===== config.mk =====
export PLATFORM = asap7
export DESIGN_NAME = random_delay_counter
export DESIGN_NICKNAME = d
export VERILOG_FILES = /design/src/rtl/random_delay_counter_pkg.sv /design/src/rtl/random_delay_counter_lfsr.sv /design/src/rtl/random_delay_counter.sv
export SDC_FILE = /design/constraint.sdc
export NUM_CORES = 1
export LEC_CHECK = 0
export ABC_CLOCK_PERIOD_IN_PS = 320
export BUFFER_PORTS_ARGS = -buffer_cell BUFx4_ASAP7_75t_R
export CAP_MARGIN = 40
export CELL_PAD_IN_SITES_DETAIL_PLACEMENT = 1
export CELL_PAD_IN_SITES_GLOBAL_PLACEMENT = 1
export CORE_MARGIN = 2
export CORE_UTILIZATION = 49
export CORNER = TC
export DETAILED_ROUTE_END_ITERATION = 10
export GPL_TIMING_DRIVEN = 0
export PLACE_DENSITY = 0.79
export SYNTH_ARGS = -nofsm -noshare
export SYNTH_HDL_FRONTEND = slang
export SYNTH_SLANG_ARGS = --single-unit

===== constraint.sdc =====
# times in ps, capacitances in fF
create_clock -name Clock -period 320 [get_ports Clock]
set_input_delay 16 -clock Clock [delete_from_list [all_inputs] [get_ports Clock]]
set_output_delay 16 -clock Clock [all_outputs]
set_load 3 [all_outputs]

===== src/rtl/random_delay_counter_pkg.sv =====
// random_delay_counter_pkg: shared FSM encodings, LFSR taps and ms width for the reaction-game timing stage
package random_delay_counter_pkg;
  localparam int MS_W = 13;
  localparam logic [15:0] LFSR_TAPS = 16'hB400;
  typedef enum logic [1:0] {
    S_IDLE  = 2'd0,
    S_COUNT = 2'd1,
    S_DONE  = 2'd2
  } state_e;
  function automatic logic [15:0] lfsr_next(input logic [15:0] v);
    return (v >> 1) ^ (v[0] ? LFSR_TAPS : 16'h0000);
  endfunction
endpackage


===== src/rtl/random_delay_counter_lfsr.sv =====
// galois_lfsr16: free-running 16-bit right-shift Galois LFSR that self-recovers from the all-zero lock-up state
module galois_lfsr16
  import random_delay_counter_pkg::*;
#(
  parameter logic [15:0] SEED = 16'hACE1
) (
  input  logic        Clock,
  input  logic        Reset,
  output logic [15:0] q
);
  always_ff @(posedge Clock)
    if (Reset) q <= SEED;
    else       q <= (q == 16'h0000) ? SEED : lfsr_next(q);
endmodule


===== src/rtl/random_delay_counter.sv =====
// random_delay_counter: arms on enable rising edge, waits MIN_DELAY_MS + random ms, pulses done; also emits a free ms tick
module random_delay_counter
  import random_delay_counter_pkg::*;
#(
  parameter int unsigned TICKS_PER_MS = 50000,
  parameter int unsigned MIN_DELAY_MS = 1000,
  parameter int unsigned RANGE_BITS   = 11,
  parameter logic [15:0] SEED         = 16'hACE1
) (
  input  logic            Clock,
  input  logic            Reset,
  input  logic            delayCounterEnable,
  output logic            delayCounterDone,
  output logic            msTick,
  output logic [MS_W-1:0] remainingMs,
  output logic            busy
);
  localparam int PW = (TICKS_PER_MS > 1) ? $clog2(TICKS_PER_MS) : 1;
  localparam logic [PW-1:0] P_LAST = PW'(TICKS_PER_MS - 1);
  localparam logic [15:0] RANGE_MASK = 16'((1 << RANGE_BITS) - 1);
  logic [15:0]     lfsr;
  state_e          state_q;
  logic [PW-1:0]   dp_q, tp_q;
  logic [MS_W-1:0] rem_q;
  logic            done_q, tick_q, en_prev_q;
  logic            arm;
  logic [MS_W-1:0] start_ms;
  galois_lfsr16 #(.SEED(SEED)) u_lfsr (
    .Clock (Clock),
    .Reset (Reset),
    .q     (lfsr)
  );
  assign arm      = delayCounterEnable & ~en_prev_q;
  assign start_ms = MS_W'(MIN_DELAY_MS) + MS_W'(lfsr & RANGE_MASK);
  always_ff @(posedge Clock)
    if (Reset) begin
      tp_q   <= '0;
      tick_q <= 1'b0;
    end else begin
      tick_q <= (tp_q == P_LAST);
      tp_q   <= (tp_q == P_LAST) ? '0 : tp_q + PW'(1);
    end
  // Abort is tested before expiry so a dropped enable never yields a done pulse.
  always_ff @(posedge Clock)
    if (Reset) begin
      state_q   <= S_IDLE;
      dp_q      <= '0;
      rem_q     <= '0;
      done_q    <= 1'b0;
      en_prev_q <= 1'b0;
    end else begin
      en_prev_q <= delayCounterEnable;
      done_q    <= 1'b0;
      case (state_q)
        S_IDLE:
          if (arm) begin
            state_q <= S_COUNT;
            rem_q   <= start_ms;
            dp_q    <= '0;
          end
        S_COUNT:
          if (!delayCounterEnable) begin
            state_q <= S_IDLE;
            rem_q   <= '0;
            dp_q    <= '0;
          end else if (dp_q == P_LAST) begin
            dp_q  <= '0;
            rem_q <= rem_q - MS_W'(1);
            if (rem_q == MS_W'(1)) begin
              state_q <= S_DONE;
              done_q  <= 1'b1;
            end
          end else begin
            dp_q <= dp_q + PW'(1);
          end
        default: state_q <= S_IDLE;
      endcase
    end
  assign delayCounterDone = done_q;
  assign msTick           = tick_q;
  assign remainingMs      = rem_q;
  assign busy             = (state_q == S_COUNT);
endmodule


======== Word-level counts from Yosys, hierarchy flattened ========
Index checks and enable logic that the tools add are counted.
word-level totals
  register bits ........................... 66
  input port bits ......................... 3
  output and inout bits ................... 16
  logic and storage cells ................. 49
cells by class
  add/subtract/negate cells ............... 4
  equal/unequal tests ..................... 7
  mux-type cells .......................... 15
  bitwise operators ....................... 6
  reductions and logical operators ........ 9
operators with widths
  cell                    number
  $mux 16                 4
  $mux 13                 3
  $add 16x1->16 const B   2
  $eq 16x16->1 const B    2
  $pmux 16 s2             1
  $pmux 13 s2             1
  $logic_not 16->1        1
  $xor 15x16->16          1
  $eq 13x1->1 const B     1
  $sub 13x1->13 const B   1
  $add 10x11->12 const A  1
  $mux 2                  4
  $ne 3x2->1 const B      2
  $reduce_and 3->1        2
  $not 1->1               4
  $pmux 2 s2              1
  $reduce_or 2->1         2
  $reduce_or 4->1         1
  $eq 2x1->1 const B      1
  $logic_not 2->1         1
  $ne 2x2->1 const B      1
  $reduce_and 2->1        1
  $reduce_bool 2->1       1
  $and 1x1->1             1
  $mux 1                  1

======== Longest topological paths before layout ========
Gate-level depths: netlist of the first run.
  depth in word-level cells ............... 5
  gate-level depth with buffers ........... 7
  gate-level depth less buffers ........... 5

======== Hierarchy ========
A second synthesis of the first run with hierarchy kept.
unflattened totals
  cells, all modules ...................... 378
  area total of the unflattened synthesis .. 48.960 um^2
by module, submodules not included
  module                times used  cells an instance  area an instance (um^2)  seq. area each (um^2)
  random_delay_counter  1           312                40.080                   14.580
  galois_lfsr16         1           66                 8.879                    4.666

======== Worst setup path after synthesis of the first run ========
No wires, ideal clock.
  kind .................................... register to register
  start point ............................. register tp_q[0]
  end point ............................... register tp_q[15]
  library setup time ...................... 17.4 ps
  data arrival time ....................... 274.4 ps
  data required time ...................... 302.6 ps
  slack ................................... 28.2 ps
  stages on the path, launching flop included .. 6
  path buffers ............................ 0
  clock period less this slack ............ 291.8 ps
  cell sequence ........................... DFFHQNx1 -> OR5x1 -> OR4x1 -> OR4x1 -> XOR2x2 -> AND2x2
between the ends
  longest elaborated chain between the ends .. 2
  elaborated cells between the ends (all ways) .. 3
  those cells by class .................... add/sub (1); eq/ne (1); reduce/logical (1)
ends and longest elaborated chain
  element                                                                RTL line                    text
  start: declaration                                                     random_delay_counter.sv:23  logic [PW-1:0] dp_q, tp_q;
  start signal: assignment                                               random_delay_counter.sv:41  tp_q <= (tp_q == P_LAST) ? '0 : tp_q + PW'(1);
  parallel branches: the longest is 2 deep, another holds $add 16x1->16  -
Parallel ways; which one is timed is not known.
A chain may end at the register's enable or synchronous reset.

======== Worst setup path in the final report of the first run ========
  start point ............................. register tp_q[3]
  end point ............................... register tp_q[15]
The elaborated chain is that of the path after synthesis.

==> results_dict.tcl, run 1 <==
set metrics [dict create \
    rsz0062_at_grt "false" \
    synth_seq_cells 66 \
    synthArstFlopShare 0 \
    route.detailed.wl_per_inst_um 1.929 \
    ir_drop_v 0.003791 \
    clockPowerShare 0.309 \
    fin_worst_skew_ps 7.538 \
    numCtsBuffers 9 \
    p_leak_nw 44.45 \
    hold_violations 0 \
    drtAntennaViolNets 0 \
    remaining_drc_errors 0 \
    wirelength_um 866 \
    intPower_w 0.0003721 \
    syn_to_final_growth_pct 11.89 \
    cts_max_path_buffers 2 \
    portBuffers 17 \
    dr.pass1.iters 3 \
    synth.avg_cell_area_sq_um 0.1351 \
    fin_tns_setup_ps 0 \
    status "completed" \
    yosys_most_used_dff "DFFHQNx1" \
    drive_above_1_share 0.3087 \
    hpwl_um 641.7 \
    htreeDepth 3 \
    p_sw_frac 0.2986 \
    wl_m3_um 415 \
    grt-ovfl-total 0 \
    path_clk_slew_ps 40 \
    grt_usage 0.05680 \
    startpoint_type "flip-flop" \
    cp-end-kind "flip-flop" \
    crit_required_ps 372 \
    hp-class "input port to flip-flop" \
    path_common_cell "OR4x1" \
    gp_congestion 0.5668 \
    tritoncts "built" \
    postCtsSetupBuffers 0 \
    crit_fanout 6 \
    setup_viol_count_final 0 \
    path_buf_inv 0 \
    cts-resized-gates 0 \
    antenna_cells 0 \
    initial_core_util 0.5089 \
    grt_pass1_wl_mm 1.428 \
    cap_violations 0 \
    crit_family "simple AND/OR/NAND/NOR gates" \
    yosysWarnings 1 \
    num_io_pins 19 \
    final.min_clock_period_ps 308.9 \
    setup_ws_ps 11.09 \
    rows 35 \
    crit_type "flip-flop to flip-flop" \
    cp_data_arrival_time_ps 361 \
    viasPerCell 6.884 \
    crit_slowest_cell "OR5x1" \
    route.vias.total 3091 \
    m4_length_um 45 \
    pre_cts_ws_ps 12.17 \
    grt_max_degree 13 \
    syn_area_sq_um 46.48 \
    die_area_sq_um 188.8 \
    combPwrFrac 0.185 \
    finalMaxSlewViolations 0 \
    syn-num-nets 347 \
    netlist_instances 344 \
    max_stage_delay_ps 69 \
    cts_sinks 66 \
    worstPathCellList "OR5x1 -> OR4x1 -> OR4x1 -> XOR2x2 -> AND2x2" \
    dr.first_iter.drc_count 96 \
    ys_types 34 \
    final_nets 378 \
    fmax_mhz 3237 \
    seq_power_share 0.505 \
    power.switching_w 0.0001584 \
    m2Wirelength_um 389 \
    synth_seq_area_share 0.4141 \
    grt_pass1_vias 3028 \
    die_h_um 13.74 \
    clock-root-buffer "BUFx2" \
    tightest_slew_ps 66.58 \
    die_x_um 13.74 \
    clk_latency_ps 66 \
    p_per_area_mw_per_mm2 10200 \
    hold_buffers 3 \
    core_sq_um 91.34 \
    maxSlewHeadroom 0.7919 \
    post-route-period-util 0.9653 \
    fillCellCount 652 \
]
==> kinds of logic after synthesis <==
group / Yosys count / synth area share
simple gates: 156 / 0.3099
flops: 66 / 0.4141
compound gates: 54 / 0.1468
buf+inv: 47 / 0.05678
xor+xnor: 21 / 0.07246
==> cells in the mapped netlist (11+ instances only) <==
| cell type | n | area (sq um) |
|---|---|---|
| OR4x1 | 18 | 1.837 |
| NAND2x1 | 28 | 2.449 |
| AND2x2 | 21 | 1.837 |
| INVx1 | 32 | 1.400 |
| DFFHQNx1 | 66 | 19.25 |
| AND3x1 | 30 | 2.624 |
| XOR2x2 | 11 | 1.764 |
| OR3x1 | 18 | 1.575 |
| NOR2x1 | 16 | 1.400 |
| BUFx2 | 11 | 0.8019 |
==> per-stage QoR <==
stage                 util  power (W)  cells  cell area [sq um]  hold WS (ps)
floorplan                -  0.0003574    344              46.48         25.46
global placement    0.5502  0.0003759    431              50.26         49.62
detailed placement  0.5502  0.0003767    431              50.26         49.92
CTS                 0.5694  0.0005323    449              52.01         3.204
global route        0.5694  0.0005469    449              52.01        0.5701
finish              0.5694  0.0005305    449              52.01         4.435
==> worst register-to-register path, stage by stage (launching register included) <==
cell and delay [ps]:
DFFHQNx1 65, OR5x1 69, OR4x1 59, OR4x1 48
XOR2x2 36, AND2x2 19
==> flip-flops by register name, indices dropped and copies added, names as in the netlist <==
signal / cells
dp_q: 16
tp_q: 16
u_lfsr.q: 16
remainingMs: 13
state_q: 2
delayCounterDone: 1
en_prev_q: 1
msTick: 1
==> cell usage in the layout, fill, tap and decap left out, types with 4 or more instances in the layout <==
| cell | instances |
|---|---|
| AOI21x1 | 6 |
| OR2x2 | 7 |
| OR4x1 | 18 |
| XOR2x2 | 11 |
| OAI21x1 | 10 |
| NAND2x1 | 28 |
| AND5x1 | 4 |
| AND2x2 | 21 |
| NOR2x1 | 16 |
| AND3x1 | 30 |
| INVx1 | 32 |
| AND4x1 | 8 |
| OA21x2 | 7 |
| BUFx2 | 23 |
| AO32x1 | 10 |
| OA211x2 | 4 |
| XNOR2x2 | 10 |
| AO22x1 | 4 |
| AOI211x1 | 4 |
| OR3x1 | 18 |
| DFFHQNx1 | 66 |
| BUFx4 | 17 |
==> power groups by stage <==
| stage | Sequential, W | Clock, W | Combinational, W |
|---|---|---|---|
| 3_3_place_gp | 0.000279 | 0 | 0.0000972 |
| 5_1_grt | 0.000269 | 0.000175 | 0.000103 |
| 4_1_cts | 0.000268 | 0.000166 | 0.0000987 |
| 6_report | 0.000268 | 0.000164 | 0.0000982 |
| 2_1_floorplan | 0.000277 | 0 | 0.0000805 |
| 3_5_place_dp | 0.000279 | 0 | 0.0000978 |
==> final cells by class <==
cell class	count	area, sq um	area share
multi-input combinational	231	24.60	0.4729
clock buffer	10	1.094	0.02103
clock inverter	5	0.4374	0.008410
sequential	66	19.25	0.3701
inverter	32	1.400	0.02691
buffer	15	1.239	0.02383
tap	70	2.041	0.03925
timing repair buffer	20	1.954	0.03757
==> path summary, 6_finish.rpt <==
kind	startpoint	end	slack, ps	cells after the start
min reg2reg	u_lfsr.q[12]	u_lfsr.q[11]	48	1
max reg2reg	tp_q[3]	tp_q[15]	11	5
max	tp_q[3]	tp_q[15]	11	5
min	Reset	u_lfsr.q[12]	4	4
==> layer usage <==
| layer | global-route usage | up-vias | share of wire |
|---|---|---|---|
| M4 | 0.01771 | 26 | 0.052 |
| M7 | 0 | - | 0 |
| M2 | 0.1342 | 1694 | 0.45 |
| M6 | 0 | 0 | 0 |
| M5 | 0.01454 | 0 | 0.017 |
| M3 | 0.1095 | 102 | 0.48 |
| M1 | - | 1269 | - |
(Power assumes the default switching activity.)
==> run 2: changes to the inputs <==
--- a/config.mk
+++ b/config.mk
@@ -19,3 +19,4 @@
 export SYNTH_ARGS = -nofsm -noshare
 export SYNTH_HDL_FRONTEND = slang
 export SYNTH_SLANG_ARGS = --single-unit
+export TNS_END_PERCENT = 1
==> constraint.sdc (replaced) <==
# times in ps, capacitances in fF
create_clock -name Clock -period 320 [get_ports Clock]
set_input_delay 32 -clock Clock [delete_from_list [all_inputs] [get_ports Clock]]
set_output_delay 32 -clock Clock [all_outputs]
set_load 3 [all_outputs]
==> results_dict.tcl, run 2 (synthesized netlist as in run 1, its figures left out) <==
set metrics [dict create \
    reg2reg_from "tp_q[3]" \
    max_stage_delay_ps 69 \
    wl_m3_um 410 \
    hp-class "input port to flip-flop" \
    core_sq_um 91.34 \
    cts_max_path_buffers 2 \
    dr.first_iter.drc_count 77 \
    crit_type "flip-flop to flip-flop" \
    initial_core_util 0.5089 \
    antenna_cells 0 \
    fillCellCount 648 \
    crit_slowest_cell "OR5x1" \
    grt-ovfl-total 0 \
    die_h_um 13.74 \
    top_regs "dp_q: 16 flops, tp_q: 16 flops, u_lfsr.q: 16 flops" \
    startpoint_type "flip-flop" \
    grt_pass1_wl_mm 1.425 \
    ir_drop_v 0.003792 \
    crit_fanout 6 \
    drtAntennaViolNets 0 \
    hold_end "u_lfsr.q[12]" \
    grt_max_degree 13 \
    clk_latency_ps 66 \
    grt_pass1_vias 3021 \
    hold_violations 0 \
    fmax_mhz 3234 \
    cts_sinks 66 \
    post-route-period-util 0.9664 \
    status "completed" \
    rsz0062_at_grt "false" \
    postCtsSetupBuffers 0 \
    numCtsBuffers 9 \
    rows 35 \
    num_io_pins 19 \
    path_clk_slew_ps 39 \
    p_leak_nw 44.35 \
    worstHoldStart "Reset" \
    die_area_sq_um 188.8 \
    hold_depth 3 \
    m4_length_um 41 \
    route.vias.total 3115 \
    routed.top_layer "M5" \
    cp-end-kind "flip-flop" \
    grt_usage 0.05662 \
    die_x_um 13.74 \
    syn_to_final_growth_pct 11.61 \
    fin_tns_setup_ps 0 \
    p_per_area_mw_per_mm2 10220 \
    mostFrequentLayoutCell "DFFHQNx1" \
    htreeDepth 3 \
    cp_data_arrival_time_ps 361 \
    remaining_drc_errors 0 \
    hpwl_um 641.7 \
    cap_violations 0 \
    final_nets 376 \
    reg2reg_depth 5 \
    layout_common_cells "DFFHQNx1 (66), INVx1 (31), AND3x1 (30)" \
    maxSlewHeadroom 0.7929 \
    route.detailed.wl_per_inst_um 1.928 \
    clock-root-buffer "BUFx2" \
    portBuffers 17 \
    m2Wirelength_um 394 \
    tritoncts "built" \
    drive_above_1_share 0.3077 \
    finalMaxSlewViolations 0 \
    final.min_clock_period_ps 309.2 \
    fin_worst_skew_ps 7.266 \
    final_cells 447 \
    path_common_cell "OR4x1" \
    worstPathCellList "OR5x1 -> OR4x1 -> OR4x1 -> XOR2x2 -> AND2x2" \
    r2r_slack_ps 11 \
    viasPerCell 6.969 \
    r2r-end "tp_q[15]" \
    tightest_slew_ps 66.27 \
    placed_cells 431 \
    wirelength_um 862 \
    crit_required_ps 372 \
    gp_congestion 0.5668 \
    dr.pass1.iters 3 \
    setup_viol_count_final 0 \
]
==> run 2: cell types whose count changed in the layout (fill, tap and decap cells not counted), sizes merged <==
cell  change
BUF       -2
==> run 2: per-stage QoR <==
step	area, sq um	setup WS, ps	util	hold WS, ps	total power [W]
after global routing	51.88	0.5454	0.5679	0.7848	0.0005468
after detailed placement	50.26	12.17	0.5502	49.92	0.0003767
after floorplan	46.48	28.19	-	41.46	0.0003574
after global placement	50.26	14.21	0.5502	49.62	0.0003759
after CTS	51.86	7.303	0.5678	3.960	0.0005319
final	51.88	10.77	0.5679	5.736	0.0005301
==> run 2: area by class of cell <==
type	instances	area [sq um]	share of cell area
multi-input cells	231	24.60	0.4741
flip-flops and latches	66	19.25	0.3710
well taps	70	2.041	0.03935
repair buffers	18	1.808	0.03485
inverters	32	1.414	0.02726
plain buffers	15	1.239	0.02389
clock buffers	10	1.094	0.02108
clock inverters	5	0.4374	0.008432
==> run 2: worst max-delay path by stage <==
stage	from	slack (ps)	endpoint
after detailed placement	tp_q[0]	12	tp_q[15]
after global routing	tp_q[3]	0.5	tp_q[15]
final	tp_q[3]	11	tp_q[15]
after global placement	tp_q[0]	14	tp_q[15]
after floorplan	tp_q[0]	28	tp_q[15]
after CTS	state_q[0]	7	busy
==> run 2: power breakdown <==
part / switching (W) / internal, W / total [W]
combinational: 0.0000484 / 0.0000495 / 0.0000979
clock: 0.0000970 / 0.0000672 / 0.000164
sequential: 0.0000129 / 0.000255 / 0.000268
==> run 2: metal layers <==
layer  vias to the layer above  global-route usage
M7                           -                   0
M6                           0                   0
M5                           0             0.01454
M4                          26             0.01771
M3                          96              0.1091
M2                        1728              0.1338
M1                        1265                   -
==> run 2: worst max-delay path: cells and delay by family (launching register included) <==
family	cells	cell delay, ps
xor+xnor	1	36
flops	1	65
simple gates	4	194
==> run 2: repair_timing <==
item / CTS / global route
hold endpoints to repair: 1 / 0
setup endpoints to repair: 0 / 1
hold buffers: 1 / 0
gates resized for setup: 0 / 1
==> run 3: changes to the inputs <==
--- a/config.mk
+++ b/config.mk
@@ -10,7 +10,8 @@
 export CAP_MARGIN = 40
 export CELL_PAD_IN_SITES_DETAIL_PLACEMENT = 1
 export CELL_PAD_IN_SITES_GLOBAL_PLACEMENT = 1
-export CORE_MARGIN = 2
+export CORE_ASPECT_RATIO = 1.1
+export CORE_MARGIN = 1
 export CORE_UTILIZATION = 49
 export CORNER = TC
 export DETAILED_ROUTE_END_ITERATION = 10
==> results_dict.tcl, run 3 (synthesized netlist as in run 1, its figures left out) <==
set metrics [dict create \
    remaining_drc_errors 0 \
    grt_pass1_vias 3015 \
    antenna_cells 0 \
    grt_max_degree 11 \
    combPwrFrac 0.187 \
    hp-class "input port to flip-flop" \
    core_sq_um 92.25 \
    fin_worst_skew_ps 6.193 \
    crit_fanout 6 \
    post-route-period-util 0.9699 \
    die_x_um 11.29 \
    numCtsBuffers 9 \
    fmax_mhz 3222 \
    final_nets 376 \
    worstPathCellList "OR5x1 -> OR4x1 -> OR4x1 -> XOR2x2 -> AND2x2" \
    portBuffers 17 \
    grt-ovfl-total 0 \
    path_clk_slew_ps 32 \
    timing.hold.ws_ps 10.33 \
    grtUsagem4 0.02291 \
    rows 37 \
    drtAntennaViolNets 0 \
    layout_common_cells "DFFHQNx1 (66), INVx1 (31), AND3x1 (30)" \
    top_usage_layer "M2" \
    dr.first_iter.drc_count 76 \
    ir_drop_v 0.002355 \
    p_sw_frac 0.2745 \
    tightest_slew_ps 64.59 \
    clockPowerShare 0.304 \
    cts_sinks 66 \
    route.detailed.wl_per_inst_um 1.912 \
    crit_type "flip-flop to flip-flop" \
    crit_slowest_cell "DFFHQNx1" \
    final.min_clock_period_ps 310.4 \
    wirelength_um 864 \
    gp_congestion 0.5238 \
    route.vias.total 3119 \
    crit_required_ps 371 \
    max_stage_delay_ps 72 \
    die_area_sq_um 137.9 \
    cp-end-kind "flip-flop" \
    htreeDepth 3 \
    path_common_cell "OR4x1" \
    m2Wirelength_um 341 \
    maxSlewHeadroom 0.7981 \
    clock-root-buffer "BUFx2" \
    p_leak_nw 44.28 \
    grt_pass1_wl_mm 1.418 \
    finalMaxSlewViolations 0 \
    viasPerCell 6.900 \
    rsz0062_at_grt "true" \
    mostFrequentLayoutCell "DFFHQNx1" \
    drive_above_1_share 0.3095 \
    grt_usage 0.08152 \
    syn_to_final_growth_pct 11.92 \
    clk_latency_ps 64 \
    hpwl_um 638.8 \
    initial_core_util 0.5039 \
    wl_m3_um 446 \
    intPower_w 0.0003819 \
    hold_violations 0 \
    fin_tns_setup_ps 0 \
    startpoint_type "flip-flop" \
    tritoncts "built" \
    die_h_um 12.22 \
    m4_length_um 52 \
    top_regs "dp_q: 16 flops, tp_q: 16 flops, u_lfsr.q: 16 flops" \
    seq_power_share 0.510 \
    p_per_area_mw_per_mm2 10120 \
    power.switching_w 0.0001445 \
    setup_viol_count_final 0 \
    dr.pass1.iters 4 \
    status "completed" \
    cp_data_arrival_time_ps 362 \
    cap_violations 0 \
    grt_use_m3 0.1692 \
    cts_max_path_buffers 2 \
    gr-usage-m2 0.1772 \
    num_io_pins 19 \
]
==> run 3: cell types whose count changed in the layout (fill, tap and decap cells not counted) <==
cell    change
INVx6       -1
BUFx4f      +3
BUFx2       +2
BUFx10      +2
INVx3       -3
INVx5       -1
BUFx24      -1
==> run 3: timing repair <==
item,CTS,global route
resized for setup,0,1
hold buffers,1,0
endpoints found under the setup margin,0,2
hold endpoints to repair,1,0
setup buffers,0,0
==> run 3: final cells by class <==
type | instances | area [sq um]
fill | 651 | 40.23
tap | 74 | 2.158
timing repair buffer | 18 | 1.808
multi-input combinational | 231 | 24.60
clock buffer | 16 | 1.560
sequential | 66 | 19.25
inverter | 32 | 1.414
buffer | 15 | 1.239
==> run 3: power groups by stage <==
stage	clock (W)	combinational (W)	sequential, W
global route	0.000171	0.000103	0.000269
global placement	0	0.0000970	0.000279
detailed placement	0	0.0000979	0.000279
finish	0.000160	0.0000982	0.000268
CTS	0.000162	0.0000985	0.000268
floorplan	0	0.0000805	0.000277
==> run 3: worst max-delay path, delay by kind of cell (launching register included) <==
kind / cells / cell delay, ps
xor gates and xnor gates: 1 / 36
DFF: 1 / 72
and+or+nand+nor: 4 / 188
==> run 3: final timing paths <==
check                    start              to  slack, ps  depth (start not counted)
hold reg to reg   u_lfsr.q[12]    u_lfsr.q[11]         49                          1
hold / removal           Reset  remainingMs[2]         10                          3
setup reg to reg       tp_q[0]        tp_q[15]         10                          5
setup / recovery       tp_q[0]        tp_q[15]         10                          5
==> run 3: per-stage QoR <==
step                std cells  worst slack, ps  area, sq um  total power (W)  utilization
CTS                       452            3.382        52.01        0.0005292       0.5638
finish                    452            9.619        52.02        0.0005265       0.5639
global placement          435            13.16        50.37        0.0003757       0.5461
global route              452           -1.438        52.02        0.0005425       0.5639
floorplan                 344            28.19        46.48        0.0003574            -
detailed placement        435            11.68        50.37        0.0003768       0.5461
==> run 3: routing by layer <==
metal  vias to the layer above  part of all wire
M3                         117              0.52
M4                          26             0.060
M7                           -                 0
M6                           0                 0
M2                        1710              0.39
M5                           0             0.028
M1                        1266                 -
